The PDK used here is IHP SG13G2 with a modified .lib file: the timing, capacitance and power values were changed, while the .lef, .gds and wire RC files are unchanged. All results below are for the modified .lib, and differ from what the original PDK gives.

**src/rtl/freelist_nway.sv**
```systemverilog
// freelist_nway -- physical-register free list for an R10K-style rename stage.
//
// A circular FIFO of free physical tags. Up to WAYS destination tags leave
// from the head each cycle (all-or-nothing), and up to WAYS retired Told tags
// re-enter at the tail. NUM_CKPT head snapshots let a branch mispredict restore
// the head in one cycle. Pointers carry one extra wrap bit, so
// count = tail - head covers 0..DEPTH.
//
// Optional build macro: FREELIST_DUPCHK_EN
//   Adds a NUM_PREG-bit residency bitmap. A free of a tag that is already in
//   the list is dropped and sets the sticky dup_err output.
//
// Ports
//   clock, reset   rising-edge clock, asynchronous active-high reset
//   alloc_req      per-lane request for a destination tag (lane 0 = oldest)
//   alloc_tag      per-lane tag, lane i at [i*PREG_W +: PREG_W]; ZERO_TAG if idle
//   alloc_gnt      every requesting lane was granted this cycle
//   free_en        per-lane retire with a Told to return
//   free_tag       per-lane Told tag
//   ckpt_save      snapshot the post-allocation head into slot ckpt_id
//   recover_en     restore head from slot recover_id (allocation blocked)
//   free_count     entries currently held (0..DEPTH)
//   empty          free_count == 0
//   overflow_err   sticky: a return was dropped because the list was full
//   dup_err        (FREELIST_DUPCHK_EN only) sticky: duplicate free dropped
module freelist_nway #(
   parameter int WAYS     = 2,
   parameter int NUM_PREG = 64,
   parameter int NUM_AREG = 32,
   parameter int NUM_CKPT = 4,
   parameter int ZERO_TAG = 31,
   localparam int PREG_W  = $clog2(NUM_PREG),
   localparam int DEPTH   = NUM_PREG - NUM_AREG,
   localparam int IDX_W   = $clog2(DEPTH),
   localparam int PTR_W   = IDX_W + 1,
   localparam int CK_W    = $clog2(NUM_CKPT)
) (
   input  logic                   clock,
   input  logic                   reset,
   input  logic [WAYS-1:0]        alloc_req,
   output logic [WAYS*PREG_W-1:0] alloc_tag,
   output logic                   alloc_gnt,
   input  logic [WAYS-1:0]        free_en,
   input  logic [WAYS*PREG_W-1:0] free_tag,
   input  logic                   ckpt_save,
   input  logic [CK_W-1:0]        ckpt_id,
   input  logic                   recover_en,
   input  logic [CK_W-1:0]        recover_id,
   output logic [PREG_W-1:0]      free_count,
   output logic                   empty,
   output logic                   overflow_err
`ifdef FREELIST_DUPCHK_EN
   ,
   output logic                   dup_err
`endif
);

   typedef logic [PTR_W-1:0] ptr_t;

   ptr_t                         head_q, tail_q;
   ptr_t                         count, n_req, n_gnt, head_alloc, room, m_acc;
   ptr_t                         ckpt_q [NUM_CKPT];
   logic [PREG_W-1:0]            entry_q [DEPTH];
   logic                         gnt, drop, ovf_q;
   logic [WAYS-1:0][PREG_W-1:0]  tag_lane, ftag_lane;
   logic [WAYS-1:0]              wr_en;
   logic [WAYS-1:0][IDX_W-1:0]   wr_idx;
   logic                         take;

`ifdef FREELIST_DUPCHK_EN
   logic [NUM_PREG-1:0]          in_list_q;
   logic                         dup_hit, dup_q;
   ptr_t                         rec_span;
`endif

   assign count     = tail_q - head_q;
   assign ftag_lane = free_tag;

   // Requesting lanes are compacted in lane order: the k-th requester reads
   // entry[head+k]. Tags are presented even when the grant fails.
   always_comb begin
      n_req    = '0;
      tag_lane = '0;
      for (int i = 0; i < WAYS; i++) begin
         tag_lane[i] = PREG_W'(ZERO_TAG);
         if (alloc_req[i]) begin
            tag_lane[i] = entry_q[IDX_W'(head_q + n_req)];
            n_req       = n_req + PTR_W'(1);
         end
      end
   end

   assign gnt        = ~reset & ~recover_en & (n_req <= count);
   assign n_gnt      = gnt ? n_req : '0;
   assign head_alloc = head_q + n_gnt;
   // Space left after this cycle's grant; returns beyond it are dropped.
   assign room       = PTR_W'(DEPTH) - (count - n_gnt);

   // Returning lanes (excluding the zero register) are compacted at the tail.
   always_comb begin
      m_acc  = '0;
      drop   = 1'b0;
      wr_en  = '0;
      wr_idx = '0;
      take   = 1'b0;
`ifdef FREELIST_DUPCHK_EN
      dup_hit = 1'b0;
`endif
      for (int i = 0; i < WAYS; i++) begin
         take = free_en[i] && (ftag_lane[i] != PREG_W'(ZERO_TAG));
`ifdef FREELIST_DUPCHK_EN
         // Already resident, or already accepted from an older lane this cycle.
         if (take && in_list_q[ftag_lane[i]]) begin
            take    = 1'b0;
            dup_hit = 1'b1;
         end
         for (int j = 0; j < i; j++) begin
            if (take && wr_en[j] && (ftag_lane[j] == ftag_lane[i])) begin
               take    = 1'b0;
               dup_hit = 1'b1;
            end
         end
`endif
         if (take) begin
            if (m_acc < room) begin
               wr_en[i]  = 1'b1;
               wr_idx[i] = IDX_W'(tail_q + m_acc);
               m_acc     = m_acc + PTR_W'(1);
            end else begin
               drop = 1'b1;
            end
         end
      end
   end

   always_ff @(posedge clock or posedge reset) begin
      if (reset) begin
         head_q <= '0;
         tail_q <= PTR_W'(DEPTH);
         for (int i = 0; i < DEPTH; i++) entry_q[i] <= PREG_W'(NUM_AREG + i);
         for (int c = 0; c < NUM_CKPT; c++) ckpt_q[c] <= '0;
         ovf_q  <= 1'b0;
      end else begin
         head_q <= recover_en ? ckpt_q[recover_id] : head_alloc;
         tail_q <= tail_q + m_acc;
         for (int i = 0; i < WAYS; i++) begin
            if (wr_en[i]) entry_q[wr_idx[i]] <= ftag_lane[i];
         end
         // A save in a recovery cycle would capture a squashed head; ignore it.
         if (ckpt_save && !recover_en) ckpt_q[ckpt_id] <= head_alloc;
         if (drop) ovf_q <= 1'b1;
      end
   end

`ifdef FREELIST_DUPCHK_EN
   // Tags handed out since the restored checkpoint are back in the list.
   assign rec_span = head_q - ckpt_q[recover_id];

   always_ff @(posedge clock or posedge reset) begin
      if (reset) begin
         for (int t = 0; t < NUM_PREG; t++) in_list_q[t] <= (t >= NUM_AREG);
         dup_q <= 1'b0;
      end else begin
         if (gnt) begin
            for (int i = 0; i < WAYS; i++) begin
               if (alloc_req[i]) in_list_q[tag_lane[i]] <= 1'b0;
            end
         end
         if (recover_en) begin
            for (int d = 0; d < DEPTH; d++) begin
               if (PTR_W'(d) < rec_span)
                  in_list_q[entry_q[IDX_W'(ckpt_q[recover_id] + PTR_W'(d))]] <= 1'b1;
            end
         end
         for (int i = 0; i < WAYS; i++) begin
            if (wr_en[i]) in_list_q[ftag_lane[i]] <= 1'b1;
         end
         if (dup_hit) dup_q <= 1'b1;
      end
   end

   assign dup_err = dup_q;
`endif

   assign alloc_tag    = tag_lane;
   assign alloc_gnt    = gnt;
   assign free_count   = PREG_W'(count);
   assign empty        = (count == '0);
   assign overflow_err = ovf_q;

endmodule
```
**config.mk**
```make
export PLATFORM = ihp-sg13g2
export DESIGN_NAME = freelist_nway
export DESIGN_NICKNAME = d
export VERILOG_FILES = /design/src/rtl/freelist_nway.sv
export SDC_FILE = /design/constraint.sdc
export NUM_CORES = 1
export LEC_CHECK = 0
export ABC_AREA = 1
export BUFFER_PORTS_ARGS = -buffer_cell sg13g2_buf_2
export CORE_AREA = 35 35 269 272
export DETAILED_ROUTE_END_ITERATION = 16
export DIE_AREA = 0 0 304 307
export GPL_TIMING_DRIVEN = 0
export LIB_FILES = /design/modified/sg13g2_stdcell_typ_1p20V_25C.lib
export PLACE_DENSITY = 0.83
export SYNTH_ARGS = -nofsm -noshare
export SYNTH_HDL_FRONTEND = slang
export SYNTH_SLANG_ARGS = --single-unit
```
**constraint.sdc**
```tcl
create_clock -name clock -period 4.4 [get_ports clock]
set_input_delay 0.44 -clock clock [delete_from_list [all_inputs] [get_ports clock]]
set_output_delay 0.44 -clock clock [all_outputs]
set_load 0.02 [all_outputs]
```
**ihp-sg13g2_excerpts/config.mk**
```make
# Excerpt of ihp-sg13g2/config.mk
# The design's config.mk overrides what is set with ?=.
export DONT_USE_CELLS += \
sg13g2_lgcp_1 \
sg13g2_sighold \
sg13g2_slgcp_1 \
sg13g2_dfrbp_2
export CORE_MARGIN ?= 17.5
export PLACE_DENSITY ?= 0.65
export MIN_ROUTING_LAYER    ?= Metal2
export MAX_ROUTING_LAYER    ?= Metal5
```
**ihp-sg13g2_excerpts/tech.lef**
```lef
# Excerpt of ihp-sg13g2/lef/sg13g2_tech.lef
LAYER Metal1
  TYPE ROUTING ;
  DIRECTION HORIZONTAL ;
  PITCH 0.42 ;
  WIDTH 0.16 ;
END Metal1
LAYER Metal2
  TYPE ROUTING ;
  DIRECTION VERTICAL ;
  PITCH 0.48 ;
  WIDTH 0.20 ;
END Metal2
LAYER Metal3
  TYPE ROUTING ;
  DIRECTION HORIZONTAL ;
  PITCH 0.42 ;
  WIDTH 0.20 ;
END Metal3
LAYER Metal4
  TYPE ROUTING ;
  DIRECTION VERTICAL ;
  PITCH 0.48 ;
  WIDTH 0.20 ;
END Metal4
LAYER Metal5
  TYPE ROUTING ;
  DIRECTION HORIZONTAL ;
  PITCH 0.42 ;
  WIDTH 0.20 ;
END Metal5
# Excerpt of ihp-sg13g2/lef/sg13g2_stdcell.lef
SITE CoreSite
  CLASS CORE ;
  SIZE 0.48 BY 3.78 ;
END CoreSite
```
**ihp-sg13g2_excerpts/setRC.tcl**
```tcl
# Excerpt of ihp-sg13g2/setRC.tcl
# kohm/um and pF/um, for estimates until the routed wires are extracted.
set_layer_rc -layer Metal2 -resistance 2.53519E-03 -capacitance 1.69121E-04
set_layer_rc -layer Metal3 -resistance 1.54329E-03 -capacitance 1.82832E-04
set_layer_rc -layer Metal4 -resistance 6.31424E-04 -capacitance 1.66454E-04
set_layer_rc -layer Metal5 -resistance 6.84051E-04 -capacitance 8.57431E-05
set_wire_rc -signal -resistance 2.07259E-03 -capacitance 1.73072E-04
set_wire_rc -clock -resistance 2.48603E-03 -capacitance 1.44812E-04
```
**ihp-sg13g2_excerpts/modified/cells.lib**
```liberty
/* Modified .lib (not the original IHP SG13G2 values) */
/* Excerpt of the modified library that the flow read. It holds, for a selection of cell families,
   the type with the most total area after synthesis of the first run. It also covers part of the
   worst setup path after layout of the first run. Some of that path's arcs have their delay table,
   with only the index points near the path's slews and loads. The other tables are samples, cut to
   their first index points. Everything else is left out. */
/* /design/modified/sg13g2_stdcell_typ_1p20V_25C.lib (modified) */
library (sg13g2_stdcell_typ_1p20V_25C) {
  delay_model : table_lookup;
  capacitive_load_unit (1,pf);
  leakage_power_unit : "1pW";
  time_unit : "1ns";
  voltage_unit : "1V";
  nom_voltage : 1.2;
  power_lut_template (POWER_7x7ds1) {
    variable_1 : input_transition_time;
    variable_2 : total_output_net_capacitance;
  }
  lu_table_template (TIMING_DELAY_7x7ds1) {
    variable_1 : input_net_transition;
    variable_2 : total_output_net_capacitance;
  }
  power_lut_template (passive_POWER_7x1ds1) {
    variable_1 : input_transition_time;
  }
  cell (sg13g2_a21oi_1) {
    area : 9.072;
    cell_leakage_power : 176.295;
    pin (Y) {
      direction : "output";
      function : "!((A1*A2)+B1)";
      max_capacitance : 0.3;
      timing () {
        related_pin : "A2";
        timing_sense : negative_unate;
        timing_type : combinational;
        cell_fall (TIMING_DELAY_7x7ds1) {
          index_1 ("0.174, 0.3294");
          index_2 ("0.001, 0.0234");
          values ( \
            "0.0859685, 0.195448", \
            "0.110719, 0.245582" \
          );
        }
      }
    }
    pin (A1) {
      direction : "input";
      capacitance : 0.00364684;
    }
    pin (A2) {
      direction : "input";
      capacitance : 0.00368988;
    }
    pin (B1) {
      direction : "input";
      capacitance : 0.00348273;
    }
  }
  cell (sg13g2_and2_1) {
    area : 9.072;
    cell_leakage_power : 122.473;
    pin (X) {
      direction : "output";
      function : "(A*B)";
      max_capacitance : 0.3;
      timing () {
        related_pin : "A";
        timing_sense : positive_unate;
        timing_type : combinational;
        cell_rise (TIMING_DELAY_7x7ds1) {
          index_1 ("0.0186, 0.0966, 0.174");
          index_2 ("0.001, 0.0234");
          values ( \
            "0.0417674, 0.0851017", \
            "0.0620469, 0.105994", \
            "0.0753549, 0.119823" \
          );
        }
      }
    }
    pin (A) {
      direction : "input";
      capacitance : 0.00269511;
    }
    pin (B) {
      direction : "input";
      capacitance : 0.00268829;
    }
  }
  cell (sg13g2_buf_1) {
    area : 7.2576;
    cell_leakage_power : 165.475;
    pin (X) {
      direction : "output";
      function : "A";
      max_capacitance : 0.3;
    }
    pin (A) {
      direction : "input";
      capacitance : 0.00334982;
    }
  }
  cell (sg13g2_buf_2) {
    area : 9.072;
    pin (X) {
      direction : "output";
      function : "A";
      max_capacitance : 0.6;
      timing () {
        related_pin : "A";
        timing_sense : positive_unate;
        timing_type : combinational;
        cell_rise (TIMING_DELAY_7x7ds1) {
          index_1 ("0.0186, 0.0966");
          index_2 ("0.001, 0.0468");
          values ( \
            "0.0431726, 0.0971755", \
            "0.0720015, 0.126837" \
          );
        }
      }
    }
    pin (A) {
      direction : "input";
      capacitance : 0.0038765;
    }
  }
  cell (sg13g2_dfrbpq_1) {
    area : 48.9888;
    cell_leakage_power : 398.202;
    pin (Q) {
      direction : "output";
      function : "IQ";
      max_capacitance : 0.3;
      timing () {
        related_pin : "CLK";
        timing_sense : non_unate;
        timing_type : rising_edge;
        cell_rise (TIMING_DELAY_7x7ds1) {
          index_1 ("0.0186, 0.0966, 0.174");
          index_2 ("0.001, 0.0234");
          values ( \
            "0.107855, 0.152874", \
            "0.133779, 0.179194", \
            "0.151491, 0.196822" \
          );
        }
      }
    }
    pin (CLK) {
      direction : "input";
      capacitance : 0.00329592;
      internal_power () {
        rise_power (passive_POWER_7x1ds1) {
          index_1 ("0.0186, 0.0966");
          values ( \
            "0.013919, 0.0134322" \
          );
        }
      }
    }
    pin (D) {
      direction : "input";
      capacitance : 0.00168935;
    }
    pin (RESET_B) {
      direction : "input";
      capacitance : 0.00605313;
    }
    ff (IQ,IQN) {
      clear : "RESET_B'";
      clocked_on : "CLK";
      next_state : "D";
    }
  }
  cell (sg13g2_inv_1) {
    area : 5.4432;
    cell_leakage_power : 97.0249;
    pin (Y) {
      direction : "output";
      function : "!(A)";
      max_capacitance : 0.3;
      timing () {
        related_pin : "A";
        timing_sense : negative_unate;
        timing_type : combinational;
        cell_fall (TIMING_DELAY_7x7ds1) {
          index_1 ("0.0186, 0.0966, 0.174");
          index_2 ("0.039, 0.0648");
          values ( \
            "0.0682291, 0.104657", \
            "0.0995085, 0.136742", \
            "0.12555, 0.166309" \
          );
        }
      }
      internal_power () {
        related_pin : "A";
        rise_power (POWER_7x7ds1) {
          index_1 ("0.0186, 0.0966");
          index_2 ("0.001, 0.0234");
          values ( \
            "0.00198906, 0.00255781", \
            "0.00198848, 0.00224121" \
          );
        }
      }
    }
    pin (A) {
      direction : "input";
      capacitance : 0.0040431;
    }
  }
  cell (sg13g2_mux2_1) {
    area : 18.144;
    cell_leakage_power : 261.119;
    pin (X) {
      direction : "output";
      function : "(!S*A0)+(S*A1)";
      max_capacitance : 0.3;
      timing () {
        related_pin : "A0";
        timing_sense : positive_unate;
        timing_type : combinational;
        cell_rise (TIMING_DELAY_7x7ds1) {
          index_1 ("0.0186, 0.0966");
          index_2 ("0.001, 0.0234");
          values ( \
            "0.0528785, 0.100146", \
            "0.0766482, 0.124138" \
          );
        }
      }
    }
    pin (A0) {
      direction : "input";
      capacitance : 0.00336447;
    }
    pin (A1) {
      direction : "input";
      capacitance : 0.00349038;
    }
    pin (S) {
      direction : "input";
      capacitance : 0.00611088;
    }
  }
  cell (sg13g2_nand2_1) {
    area : 7.2576;
    cell_leakage_power : 105.619;
    pin (Y) {
      direction : "output";
      function : "!(A*B)";
      max_capacitance : 0.3;
      timing () {
        related_pin : "A";
        timing_sense : negative_unate;
        timing_type : combinational;
        cell_rise (TIMING_DELAY_7x7ds1) {
          index_1 ("0.0186, 0.0966, 0.174");
          index_2 ("0.001, 0.0234");
          values ( \
            "0.022718, 0.0868603", \
            "0.0437056, 0.129513", \
            "0.0541793, 0.163308" \
          );
        }
      }
    }
    pin (A) {
      direction : "input";
      capacitance : 0.00421346;
    }
    pin (B) {
      direction : "input";
      capacitance : 0.00434806;
    }
  }
  cell (sg13g2_nor2_1) {
    area : 7.2576;
    cell_leakage_power : 101.167;
    pin (Y) {
      direction : "output";
      function : "!(A+B)";
      max_capacitance : 0.3;
      timing () {
        related_pin : "A";
        timing_sense : negative_unate;
        timing_type : combinational;
        cell_rise (TIMING_DELAY_7x7ds1) {
          index_1 ("0.0186, 0.0966");
          index_2 ("0.001, 0.0234");
          values ( \
            "0.0243298, 0.100292", \
            "0.0380541, 0.118343" \
          );
        }
      }
      internal_power () {
        related_pin : "B";
        rise_power (POWER_7x7ds1) {
          index_1 ("0.0186, 0.0966");
          index_2 ("0.001, 0.0234");
          values ( \
            "0.0021685, 0.0025741", \
            "0.00208752, 0.0023282" \
          );
        }
      }
    }
    pin (A) {
      direction : "input";
      capacitance : 0.00340556;
    }
    pin (B) {
      direction : "input";
      capacitance : 0.00326935;
    }
  }
  cell (sg13g2_nor3_1) {
    area : 9.072;
    pin (Y) {
      direction : "output";
      function : "!(A+B+C)";
      max_capacitance : 0.3;
      timing () {
        related_pin : "C";
        timing_sense : negative_unate;
        timing_type : combinational;
        cell_rise (TIMING_DELAY_7x7ds1) {
          index_1 ("0.0186, 0.0966, 0.174");
          index_2 ("0.001, 0.0234, 0.039");
          values ( \
            "0.0318826, 0.148424, 0.22766", \
            "0.0463582, 0.165486, 0.245033", \
            "0.0559107, 0.183075, 0.262441" \
          );
        }
      }
    }
    pin (A) {
      direction : "input";
      capacitance : 0.0033723;
    }
    pin (B) {
      direction : "input";
      capacitance : 0.00338493;
    }
    pin (C) {
      direction : "input";
      capacitance : 0.00324661;
    }
  }
  cell (sg13g2_o21ai_1) {
    area : 9.072;
    cell_leakage_power : 146.902;
    pin (Y) {
      direction : "output";
      function : "!((A1+A2)*B1)";
      max_capacitance : 0.3;
      timing () {
        related_pin : "A2";
        timing_sense : negative_unate;
        timing_type : combinational;
        cell_fall (TIMING_DELAY_7x7ds1) {
          index_1 ("0.0186, 0.0966");
          index_2 ("0.001, 0.0234");
          values ( \
            "0.0271325, 0.0922344", \
            "0.0431703, 0.116431" \
          );
        }
      }
    }
    pin (A1) {
      direction : "input";
      capacitance : 0.00354013;
    }
    pin (A2) {
      direction : "input";
      capacitance : 0.00350763;
    }
    pin (B1) {
      direction : "input";
      capacitance : 0.00337011;
    }
  }
  cell (sg13g2_or3_1) {
    area : 12.7008;
    cell_leakage_power : 148.746;
    pin (X) {
      direction : "output";
      function : "(A+B+C)";
      max_capacitance : 0.3;
      timing () {
        related_pin : "A";
        timing_sense : positive_unate;
        timing_type : combinational;
        cell_rise (TIMING_DELAY_7x7ds1) {
          index_1 ("0.0186, 0.0966");
          index_2 ("0.001, 0.0234, 0.039");
          values ( \
            "0.0361516, 0.0740303, 0.0985079", \
            "0.0590475, 0.0971471, 0.121602" \
          );
        }
      }
    }
    pin (A) {
      direction : "input";
      capacitance : 0.00313902;
    }
    pin (B) {
      direction : "input";
      capacitance : 0.00305843;
    }
    pin (C) {
      direction : "input";
      capacitance : 0.00290773;
    }
  }
  cell (sg13g2_xnor2_1) {
    area : 14.5152;
    cell_leakage_power : 301.889;
    pin (Y) {
      direction : "output";
      function : "!(A^B)";
      max_capacitance : 0.3;
      timing () {
        related_pin : "A";
        timing_sense : non_unate;
        timing_type : combinational;
        cell_rise (TIMING_DELAY_7x7ds1) {
          index_1 ("0.0186, 0.0966, 0.174");
          index_2 ("0.001, 0.0234");
          values ( \
            "0.0473246, 0.162181", \
            "0.0712859, 0.190167", \
            "0.0861711, 0.214339" \
          );
        }
      }
    }
    pin (A) {
      direction : "input";
      capacitance : 0.00747698;
    }
    pin (B) {
      direction : "input";
      capacitance : 0.00676745;
    }
  }
}
```
Results with the modified .lib:
=== Use of the excerpt's cells after synthesis of the first run ===
{| class="wikitable"
|+ Cells by type
! library cell !! number !! total area (µm²)
|-
| dfrbpq_1 || 229 || 11,218.4
|-
| nor2_1 || 987 || 7,163.3
|-
| nor3_1 || 471 || 4,272.9
|-
| inv_1 || 626 || 3,407.4
|-
| a21oi_1 || 239 || 2,168.2
|-
| buf_1 || 136 || 987.0
|-
| buf_2 || 39 || 353.8
|-
| mux2_1 || 18 || 326.6
|-
| o21ai_1 || 34 || 308.4
|-
| xnor2_1 || 7 || 101.6
|-
| nand2_1 || 12 || 87.1
|-
| and2_1 || 2 || 18.1
|-
| or3_1 || 1 || 12.7
|-
| types not in the excerpt (19) || 344 || 4,165.4
|-
| total || 3,145 || 34,591.0
|}

=== Cell delays on the worst setup path of the routed design of the first run ===
Loads are pin plus wire capacitance. Wire resistance can move a delay away from a plain table lookup.

* Path type: input -> output
* Arrival at the input port: 0.4400 ns

{| class="wikitable"
|+ Arc by arc
! library cell !! pins !! transitions !! wire delay to the input (ns) !! slew at the input (ns) !! load (pF) !! arc delay (ns) !! output arrival (ns)
|-
| buf_2 || A to X || rise to rise || 0.0001 || 0.0002 || 0.0271 || 0.0667 || 0.5068
|-
| inv_1 || A to Y || rise to fall || 0.0006 || 0.0493 || 0.0600 || 0.1088 || 0.6162
|-
| nor3_1 || C to Y || fall to rise || 0.0014 || 0.1202 || 0.0148 || 0.1241 || 0.7416
|-
| nor2_1 || B to Y || rise to fall || 0.0001 || 0.1286 || 0.0040 || 0.0345 || 0.7763
|-
| nor2_1 || A to Y || fall to rise || 0.0000 || 0.0228 || 0.0059 || 0.0417 || 0.8180
|-
| buf_1 || A to X || rise to rise || 0.0001 || 0.0383 || 0.0428 || 0.1365 || 0.9546
|-
| buf_1 || A to X || rise to rise || 0.0008 || 0.1382 || 0.0234 || 0.1236 || 1.0790
|-
| buf_1 || A to X || rise to rise || 0.0006 || 0.0788 || 0.0652 || 0.1968 || 1.2763
|-
| buf_1 || A to X || rise to rise || 0.0002 || 0.2076 || 0.0270 || 0.1444 || 1.4208
|-
| buf_1 || A to X || rise to rise || 0.0004 || 0.0902 || 0.0838 || 0.2412 || 1.6624
|-
| buf_1 || A to X || rise to rise || 0.0030 || 0.2651 || 0.0229 || 0.1447 || 1.8101
|-
| buf_1 || A to X || rise to rise || 0.0002 || 0.0786 || 0.0872 || 0.2442 || 2.0545
|-
| a21oi_1 || A2 to Y || rise to fall || 0.0009 || 0.2757 || 0.0065 || 0.1329 || 2.1884
|-
| nor3_1 || C to Y || fall to rise || 0.0001 || 0.0806 || 0.0050 || 0.0646 || 2.2530
|-
| nor3_1 || C to Y || rise to fall || 0.0000 || 0.0630 || 0.0198 || 0.0517 || 2.3048
|-
| nor3_1 || C to Y || fall to rise || 0.0005 || 0.0680 || 0.0046 || 0.0603 || 2.3655
|-
| o21ai_1 || A2 to Y || rise to fall || 0.0000 || 0.0595 || 0.0214 || 0.0985 || 2.4640
|-
| buf_2 || A to X || fall to fall || 0.0007 || 0.0971 || 0.0255 || 0.1006 || 2.5653
|}

* Data arrival time: 2.5658 ns
* Data required time: 3.9600 ns
* Setup slack: 1.3942 ns

Results with the modified .lib:
==> results of run 1 <==
## layout by cell type, fill, tap and decap left out, types with 4 or more instances in the layout
cell type / netlist / layout
a21oi_1: 239 / 239
a221oi_1: 4 / 4
a22oi_1: 13 / 13
buf_1: 136 / 364
buf_16: 1 / 33
buf_2: 39 / 71
buf_4: 42 / 42
buf_8: 11 / 21
dfrbpq_1: 229 / 229
inv_1: 626 / 626
inv_2: 10 / 10
inv_4: 4 / 4
mux2_1: 18 / 18
nand2_1: 12 / 12
nor2_1: 987 / 987
nor2_2: 27 / 27
nor2b_1: 81 / 81
nor2b_2: 5 / 5
nor3_1: 471 / 471
nor3_2: 21 / 21
nor4_1: 103 / 103
nor4_2: 11 / 11
o21ai_1: 34 / 34
xnor2_1: 7 / 7
xor2_1: 4 / 4
## worst min-delay path by stage
stage                     from         end  slack, ns  cells past startpoint
CTS                 ckpt_q[17]  ckpt_q[17]       0.21                      2
finish              ckpt_q[17]  ckpt_q[17]       0.21                      2
floorplan           ckpt_q[11]  ckpt_q[11]       0.19                      2
global route         tail_q[5]   tail_q[5]       0.21                      1
global placement    ckpt_q[14]  ckpt_q[14]       0.20                      2
detailed placement   ckpt_q[4]   ckpt_q[4]       0.20                      2
## flip-flops by register name, indices dropped and copies added (netlist names)
name and count:
ckpt_q 24, entry_q 192, head_q 6, overflow_err 1, tail_q 6
## worst register-to-register path: cells and delay by family (launching register included)
kind                      cells  stage delay, ns
DFF                           1            0.12
and+or+nand+nor              16            0.97
xor gates and xnor gates      1            0.19
buffers and inverters        16            1.32
AOI/OAI and AO/OA             1            0.05
## layer usage
layer / track usage (%) / up-vias / routed length [um]
Metal5: 1.47 / - / 5920
Metal4: 6.60 / 488 / 24500
Metal3: 25.5 / 2547 / 49300
Metal2: 32.8 / 10300 / 40800
Metal1: - / 10500 / -
## kinds of logic after synthesis
kind of cell           after synthesis  synth area share (%)
multiplexers                        18                 0.944
AND/OR/NAND/NOR                   1727                  41.7
XOR/XNOR                            11                 0.462
flip-flops                         229                  32.4
AO/OA/AOI/OAI                      290                  7.74
buffers and inverters              870                  16.8
## stage by stage
step / total power [mW] / TNS [ns] / util (%) / cell area [um^2] / std cells
after global placement: 11.1 / -0.338 / 64.7 / 34900 / 3177
after CTS: 14.1 / 0 / 70.9 / 38200 / 3447
after detailed placement: 11.6 / 0 / 67.8 / 36500 / 3405
final: 14.4 / 0 / 70.9 / 38200 / 3447
after floorplan: 9.53 / 0 / - / 34600 / 3145
after global routing: 14.9 / 0 / 70.9 / 38200 / 3447
## area by class of cell
cell class	count	area, um^2	area share, %
Multi-Input combinational cell	2046	17600	46.0
Timing Repair Buffer	260	1950	5.09
Inverter	641	3540	9.27
Buffer	229	2260	5.90
Sequential cell	229	11200	29.3
Clock buffer	42	1690	4.41
## where the power goes
part           total (mW)  switching (mW)  internal [mW]
combinational        6.24            4.10           2.14
clock                2.53           0.814           1.72
sequential           5.67           0.484           5.19
==> summary.md, run 1 <==
| Metric | Value |
|---|---|
| WL/cell | 35.0 um |
| Cell count after synthesis | 3,145 |
| Worst Setup EP | alloc_tag[10] |
| Pre-CTS setup slack | 1.56 ns |
| Tapcell Cnt | 0 |
| RSZ-0062 raised after global routing | false |
| Top FF cell, synth | dfrbpq_1 |
| Routed WL | 121,000 um |
| RePlAce Congestion | 0.686 |
| Data required, critical path | 3.96 ns |
| # rows | 61 |
| Detail Route Antenna Nets | 0 |
| CP dominant cell by count | buf_1 |
| Worst-Skew Late Latency | 0.26 ns |
| Setup slack, reg-to-reg | 1.66 ns |
| Fmax | 333 MHz |
| Ports | 45 |
| Via Count | 23,900 |
| Leakage | 1430 nW |
| Clk_skew | 0.0114 ns |
| Final hold violations | 0 |
| Setup crit end kind | primary output |
| Via density | 6.94 |
| DRT iter0 DRCs | 2,926 |
| Reg clk slew, reported paths | 0.02 ns |
| Global-route wire length before repair | 170,000 um |
| Worst Setup Start Kind | primary input |
| Fin crit share | 68.3% |
| Die Width | 304 um |
| Reg2reg start | head_q[1] |
| Initial antenna violation count | 0 |
| Post-CTS Setup Repair Bufs | 0 |
| Bufs and invs on worst path | 10 |
| Root Driver | buf_8 |
| Number of H-tree levels | 3 |
| Die H | 307 um |
| Actual slew at the worst max-slew pin | 0.418 ns |
| Fillers | 2,855 |
| Congestion Overflow GR | 0 |
| Core Box Area | 0.0539 mm^2 |
| Crit-path cells | buf_2, inv_1, nor3_1, nor2_1, nor2_1, buf_1, buf_1, buf_1, buf_1, buf_1, buf_1, buf_1, a21oi_1, nor3_1, nor3_1, nor3_1, o21ai_1, buf_2 |
| Setup violators final | 0 |
| Port Buffers | 32 |
| Worst IR Drop VDD | 7.23 mV |
| Syn-to-layout area delta | 10.5% |
| Status | completed |
| Worst Hold Class | register to register |
| Synth top area cells | dfrbpq_1, nor2_1, nor3_1 |
| Synth top area share | 32.4% |
| Initial core utilization | 64.2% |
| Crit path kind | primary input to primary output |
| Reg2reg path depth | 34 |
| CTS buffer count | 38 |
| Top-count cell post-synth | nor2_1 |
| CTS tree | done |
| TritonCTS sink count | 229 |
| Dpl hpwl | 97,300 um |
| Clock buffer depth | 3 |
| Max-cap viol count | 0 |
| Crit-path max FO | 8 |
| Data arrival time of the worst path | 2.57 ns |
| Post-synth top cells | nor2_1, inv_1, nor3_1 |
| CP delay by family, top | buffers and inverters |
| Pwr per Cell Area | 378 mW/mm^2 |
| Hold_ws | 0.206 ns |
| Synth warn | 1 |
| Mapped Avg Cell Area | 11.0 um^2 |
| Syn nets | 3,169 |
| Post-synth top area cell | dfrbpq_1 |
| Synth Cell Area | 0.0346 mm^2 |
| Largest net degree at the start of global routing | 9 |
| Drt first pass iters | 5 |
| Cts hold-fix bufs | 0 |
| Post-CTS sizing | 0 |
| GRT Total Usage | 16.3% |
| Critical Path Source | alloc_req[0] |
| Die Area | 0.0933 mm^2 |
| Post-route DRC | 0 |
| Final WS setup | 1.39 ns |
| Max-fanout violation count | 0 |
| Crit path time final | 3.01 ns |
| Relative slew margins | 83.3% |
| Crit. path cell count | 18 |
| Ant diodes | 0 |
| Post-synthesis sequential area ratio | 32.4% |
| Worst r2r dst | entry_q[142] |
| Max stage delay on crit path | 0.24 ns |
| Vias in the first global route | 21,600 |
| Share of cells above drive strength 1 | 7.19% |
| Layout Nets | 3,469 |
| Seq cells post-synth | 229 |
| Max Slew Vio Count | 0 |
| Cell variety after synth | 32 |
| Critical-path top delay cell | buf_1 |
(Power assumes the default switching activity.)
==> run 2: changes to the inputs <==
==> constraint.sdc (replaced) <==
create_clock -name clock -period 3 [get_ports clock]
set_input_delay 0.3 -clock clock [delete_from_list [all_inputs] [get_ports clock]]
set_output_delay 0.3 -clock clock [all_outputs]
set_load 0.02 [all_outputs]
Results with the modified .lib:
==> summary.md, run 2 (synthesized netlist as in run 1, its figures left out) <==
| Metric | Value |
|---|---|
| Relative slew margins | 82.2% (was 83.3%) |
| Actual slew at the worst max-slew pin | 0.445 ns (was 0.418 ns) |
| Routed WL | 121,000 um (about the same) |
| Clk_skew | 0.0117 ns (was 0.0114 ns) |
| Data required, critical path | 2.70 ns (was 3.96 ns) |
| Dpl hpwl | 97,600 um (was 97,300 um) |
| Syn-to-layout area delta | 10.5% (about the same) |
| Ports | 45 (unchanged) |
| Final hold violations | 0 (unchanged) |
| Layout Nets | 3,469 (unchanged) |
| Power, Total | 21.2 mW (was 14.4 mW) |
| Largest reg by FF count | entry_q (unchanged) |
| Most frequent cells in the layout | nor2_1, inv_1, nor3_1 (unchanged) |
| Worst Hold Class | register to register (unchanged) |
| Setup crit end kind | primary output (unchanged) |
| Vias in the first global route | 21,700 (was 21,600) |
| Worst-Skew Late Latency | 0.26 ns (about the same) |
| Die Width | 304 um (unchanged) |
| Clock buffer depth | 3 (unchanged) |
| Cts hold-fix bufs | 0 (unchanged) |
| Die H | 307 um (unchanged) |
| Reg clk slew, reported paths | 0.03 ns (was 0.02 ns) |
| Port Buffers | 32 (unchanged) |
| GRT Total Usage | 16.3% (about the same) |
| Global-route wire length before repair | 170,000 um (about the same) |
| Hold_ws | 0.207 ns (was 0.206 ns) |
| Tapcell Cnt | 0 (unchanged) |
| Core Box Area | 0.0539 mm^2 (unchanged) |
| TritonCTS sink count | 229 (unchanged) |
| Worst IR Drop VDD | 10.5 mV (was 7.23 mV) |
| Max-cap viol count | 0 (unchanged) |
| Crit path time final | 2.83 ns |
| Worst Setup Start Kind | register (was primary input) |
| Die Area | 0.0933 mm^2 (unchanged) |
| Largest net degree at the start of global routing | 9 (unchanged) |
| Metal4 routed WL | 25,000 um (was 24,500 um) |
| Root Driver | buf_8 (unchanged) |
| CTS tree | done (unchanged) |
| Initial antenna violation count | 0 (unchanged) |
| Setup violators final | 0 (unchanged) |
| Fin crit share | 94.2% |
| CTS buffer count | 38 (unchanged) |
| Ant diodes | 0 (unchanged) |
| Post-route DRC | 0 (unchanged) |
| Metal3 Wirelength | 49,700 um (was 49,300 um) |
| Max Slew Vio Count | 0 (unchanged) |
| Crit-path max FO | 8 (unchanged) |
| Drt first pass iters | 5 (unchanged) |
| Max-fanout violation count | 0 (unchanged) |
| DRT iter0 DRCs | 2,814 (was 2,926) |
| Via density | 6.91 (was 6.94) |
| Final WS setup | 0.173 ns (was 1.39 ns) |
| Initial core utilization | 64.2% (unchanged) |
| Pwr per Cell Area | 555 mW/mm^2 (was 378 mW/mm^2) |
| Routed length on Metal2 | 40,600 um (was 40,800 um) |
| Status | completed (unchanged) |
| Commonest non-fill, non-tap cell in the layout | nor2_1 (unchanged) |
| Post-CTS sizing | 0 (unchanged) |
| Leakage | 1440 nW (was 1430 nW) |
| Data arrival time of the worst path | 2.53 ns (was 2.57 ns) |
| Share of cells above drive strength 1 | 7.22% (was 7.19%) |
| # rows | 61 (unchanged) |
| Crit path kind | register to primary output (was primary input to primary output) |
| Fmax | 354 MHz |
| Pre-CTS setup slack | 0.349 ns (was 1.56 ns) |
| Congestion Overflow GR | 0 (unchanged) |
| Top Registers | entry_q x192, ckpt_q x24 (unchanged) |
| Via Count | 23,800 (was 23,900) |
| Max FFs per register | 192 (unchanged) |
| Number of H-tree levels | 3 (unchanged) |
| Detail Route Antenna Nets | 0 (unchanged) |
| Total negative slack | 0 ns (unchanged) |
| WL/cell | 35.2 um (was 35.0 um) |
| Post-CTS Setup Repair Bufs | 0 (unchanged) |
| RSZ-0062 raised after global routing | false (unchanged) |
| RePlAce Congestion | 0.689 (was 0.686) |
==> run 2: cell count changes in the layout (fill, tap and decap cells not counted) <==
cell / delta
inv_1: -1
inv_2: +1
==> run 2: where the power goes <==
part | switching [mW] | internal, mW
clock network | 1.19 | 2.52
registers | 0.708 | 7.61
logic | 6.04 | 3.14
total | 7.95 | 13.3
==> run 2: area by class of cell <==
cell class / instances / area, um^2
Multi-Input combinational cell: 2046 / 17600
Inverter: 641 / 3540
Clock buffer: 42 / 1690
Timing Repair Buffer: 260 / 1950
Fill cell: 2790 / 15700
Sequential cell: 229 / 11200
Buffer: 229 / 2260
==> run 2: per-layer routing <==
metal   vias to the layer above  GRT usage [%]  share of wire [%]
Metal3                     2511           25.3                 41
Metal1                    10500              -                  -
Metal2                    10300           32.5                 33
Metal5                        -           1.56                4.9
Metal4                      519           7.27                 21
==> run 2: per-stage QoR <==
step / instances / utilization [%] / area [um^2]
after floorplan: 3145 / - / 34600
after global placement: 3177 / 64.7 / 34900
after detailed placement: 3405 / 67.8 / 36500
after CTS: 3447 / 70.9 / 38200
after global routing: 3447 / 70.9 / 38200
final: 3447 / 70.9 / 38200
==> run 2: worst max-delay path, stage by stage, from the launching register on <==
cell      delay (ns)
dfrbpq_1        0.12
buf_4           0.08
inv_2           0.03
buf_8           0.06
nor3_1          0.11
nor2_1          0.04
nor2_1          0.04
buf_1           0.15
buf_1           0.13
buf_1           0.20
buf_1           0.14
buf_1           0.25
buf_1           0.16
buf_1           0.24
a21oi_1         0.14
nor3_1          0.07
nor3_1          0.05
nor3_1          0.06
o21ai_1         0.10
buf_2           0.10
==> run 2: path summary, 6_finish.rpt <==
kind	to	start	cells after the start	slack [ns]
setup / recovery	alloc_tag[10]	head_q[1]	19	0.17
hold / removal	ckpt_q[5]	ckpt_q[5]	2	0.21
setup reg to reg	entry_q[140]	head_q[1]	34	0.27
hold reg to reg	ckpt_q[5]	ckpt_q[5]	2	0.21
max in group asynchronous	entry_q[150]	reset	6	1.87
min in group asynchronous	entry_q[183]	reset	4	0.51
==> run 3: changes to the inputs <==
--- a/config.mk
+++ b/config.mk
@@ -7,12 +7,12 @@
 export LEC_CHECK = 0
 export ABC_AREA = 1
 export BUFFER_PORTS_ARGS = -buffer_cell sg13g2_buf_2
-export CORE_AREA = 35 35 269 272
+export CORE_AREA = 35 35 300 303
 export DETAILED_ROUTE_END_ITERATION = 16
-export DIE_AREA = 0 0 304 307
+export DIE_AREA = 0 0 335 338
 export GPL_TIMING_DRIVEN = 0
 export LIB_FILES = /design/modified/sg13g2_stdcell_typ_1p20V_25C.lib
-export PLACE_DENSITY = 0.83
+export PLACE_DENSITY = 0.67
 export SYNTH_ARGS = -nofsm -noshare
 export SYNTH_HDL_FRONTEND = slang
 export SYNTH_SLANG_ARGS = --single-unit
Results with the modified .lib:
==> summary.md, run 3 (synthesized netlist as in run 1, its figures left out) <==
| Metric | Value |
|---|---|
| Status | completed (unchanged) |
| # rows | 70 (was 61) |
| Metal4 routed WL | 22,700 um (was 25,000 um) |
| Relative slew margins | 78.7% (was 82.2%) |
| Setup crit end kind | primary output (unchanged) |
| Most frequent cells in the layout | nor2_1, inv_1, nor3_1 (unchanged) |
| Actual slew at the worst max-slew pin | 0.535 ns (was 0.445 ns) |
| Max-cap viol count | 0 (unchanged) |
| Ant diodes | 0 (unchanged) |
| Port Buffers | 32 (unchanged) |
| Total negative slack | 0 ns (unchanged) |
| Via Count | 23,500 (was 23,800) |
| Largest net degree at the start of global routing | 9 (unchanged) |
| GRT Total Usage | 14.7% (was 16.3%) |
| Congestion Overflow GR | 0 (unchanged) |
| Layout Nets | 3,469 (unchanged) |
| Vias in the first global route | 21,600 (was 21,700) |
| Max Slew Vio Count | 0 (unchanged) |
| Max-fanout violation count | 0 (unchanged) |
| Share of cells above drive strength 1 | 7.22% (unchanged) |
| WL/cell | 37.6 um (was 35.2 um) |
| Clock share of power | 17.5% (about the same) |
| Post-route DRC | 0 (unchanged) |
| RSZ-0062 raised after global routing | false (unchanged) |
| Metal3 Wirelength | 55,400 um (was 49,700 um) |
| Fin crit share | 95.3% (was 94.2%) |
| DRT iter0 DRCs | 2,744 (was 2,814) |
| CP dominant cell by count | buf_1 (unchanged) |
| Fillers | 4,319 (was 2,790) |
| Tapcell Cnt | 0 (unchanged) |
| Drt first pass iters | 5 (unchanged) |
| Switch share | 37.7% (was 37.5%) |
| Hold Path Origin | ckpt_q[18] (was ckpt_q[5]) |
| Worst hold stages | 2 (unchanged) |
| Worst Setup Start Kind | register (unchanged) |
| Reg clk slew, reported paths | 0.02 ns (was 0.03 ns) |
| RePlAce Congestion | 0.663 (was 0.689) |
| Data required, critical path | 2.70 ns (about the same) |
| CTS tree | done (unchanged) |
| Worst-Skew Late Latency | 0.27 ns (was 0.26 ns) |
| Final hold violations | 0 (unchanged) |
| Syn-to-layout area delta | 10.5% (unchanged) |
| Detail Route Antenna Nets | 0 (unchanged) |
| Bufs and invs on worst path | 11 (unchanged) |
| CP delay by family, top | buffers and inverters (unchanged) |
| Via density | 6.83 (was 6.91) |
| Ports | 45 (unchanged) |
| Cts hold-fix bufs | 0 (unchanged) |
| Setup slack, reg-to-reg | 0.25 ns (was 0.27 ns) |
| Commonest non-fill, non-tap cell in the layout | nor2_1 (unchanged) |
| Global-route wire length before repair | 181,000 um (was 170,000 um) |
| Combinational share of power | 43.3% (about the same) |
| TritonCTS sink count | 229 (unchanged) |
| Largest reg by FF count | entry_q (unchanged) |
| Max FFs per register | 192 (unchanged) |
| Initial antenna violation count | 0 (unchanged) |
| Power, Total | 21.3 mW (was 21.2 mW) |
| Internal Power | 13.3 mW (about the same) |
| Reg2reg path depth | 33 (was 34) |
| Fmax | 350 MHz (was 354 MHz) |
| Top Registers | entry_q x192, ckpt_q x24 (unchanged) |
| Crit path kind | register to primary output (unchanged) |
| Reg2reg start | head_q[1] (unchanged) |
| Initial core utilization | 49.3% (was 64.2%) |
| Number of H-tree levels | 3 (unchanged) |
| Post-CTS Setup Repair Bufs | 0 (unchanged) |
| Worst IR Drop VDD | 9.15 mV (was 10.5 mV) |
| Data arrival time of the worst path | 2.56 ns (was 2.53 ns) |
| CTS buffer count | 38 (unchanged) |
| Die H | 338 um (was 307 um) |
| Root Driver | buf_8 (unchanged) |
| Dpl hpwl | 106,000 um (was 97,600 um) |
| Die Width | 335 um (was 304 um) |
| NetSw | 8.03 mW (was 7.95 mW) |
| Core Box Area | 0.0701 mm^2 (was 0.0539 mm^2) |
| Crit path time final | 2.86 ns (was 2.83 ns) |
| Die Area | 0.113 mm^2 (was 0.0933 mm^2) |
| Worst Hold Class | register to register (unchanged) |
| Crit-path max FO | 8 (unchanged) |
| Setup violators final | 0 (unchanged) |
| Clk_skew | 0.0122 ns (was 0.0117 ns) |
| Post-CTS sizing | 0 (unchanged) |
| Worst Hold End | ckpt_q[18] (was ckpt_q[5]) |
| Critical-path top delay cell | buf_1 (unchanged) |
| Worst r2r dst | entry_q[100] (was entry_q[140]) |
| Final WS setup | 0.141 ns (was 0.173 ns) |
| Max stage delay on crit path | 0.22 ns (was 0.25 ns) |
| Routed length on Metal2 | 46,900 um (was 40,600 um) |
| Leakage | 2640 nW (was 1440 nW) |
| Crit-path cells | buf_4, inv_2, buf_8, nor3_1, nor2_1, nor2_1, buf_1, buf_1, buf_1, buf_1, buf_1, buf_1, buf_1, nor3_1, nor3_1, nor3_1, nor3_1, o21ai_1, buf_2 (was buf_4, inv_2, buf_8, nor3_1, nor2_1, nor2_1, buf_1, buf_1, buf_1, buf_1, buf_1, buf_1, buf_1, a21oi_1, nor3_1, nor3_1, nor3_1, o21ai_1, buf_2) |
| Pre-CTS setup slack | 0.220 ns (was 0.349 ns) |
| Sequential share of power | 39.2% (about the same) |
| Clock buffer depth | 3 (unchanged) |
| Routed WL | 130,000 um (was 121,000 um) |
| Pwr per Cell Area | 557 mW/mm^2 (was 555 mW/mm^2) |
[run 3: through the flow]
stage / cells / area [um^2] / hold slack [ns] / util [%]
final: 3447 / 38200 / 0.207 / 54.5
after global routing: 3447 / 38200 / 0.184 / 54.5
after CTS: 3446 / 38200 / 0.174 / 54.5
after detailed placement: 3404 / 36500 / 0.202 / 52.1
after global placement: 3177 / 34900 / 0.200 / 49.8
after floorplan: 3145 / 34600 / 0.193 / -
[run 3: tightest hold or removal path, cell delays in order (launching register included)]
cell and delay (ns):
dfrbpq_1 0.12, nor2_1 0.04, a21oi_1 0.03
[run 3: area by class of cell]
| class | count | area, um^2 | area share, % |
|---|---|---|---|
| buffer | 229 | 2260 | 5.90 |
| sequential | 229 | 11200 | 29.3 |
| clock buffer | 42 | 1690 | 4.41 |
| multi-input combinational | 2046 | 17600 | 46.0 |
| inverter | 641 | 3540 | 9.27 |
| timing repair buffer | 260 | 1950 | 5.09 |
[run 3: worst max-delay path by stage]
stage,startpoint,end,cells after the start
6_report,head_q[1],alloc_tag[10],19
5_1_grt,head_q[1],alloc_tag[7],19
4_1_cts,head_q[1],entry_q[100],33
3_5_place_dp,head_q[1],entry_q[100],33
3_3_place_gp,reset,entry_q[127],2
2_1_floorplan,reset,ckpt_q[0],1
[run 3: power groups by stage]
stage	sequential, mW	clock, mW	combinational (mW)
final	8.35	3.74	9.22
after global routing	8.41	3.83	9.76
after CTS	8.32	3.72	8.86
after detailed placement	8.34	0	8.83
after global placement	8.36	0	8.12
after floorplan	8.03	0	5.91
[run 3: metal layers]
layer / GRT usage (%) / share of wire, % / up-vias
Metal5: 1.14 / 3.7 / -
Metal4: 5.37 / 17 / 350
Metal1: - / - / 10600
Metal3: 23.2 / 43 / 2112
Metal2: 30.1 / 36 / 10500
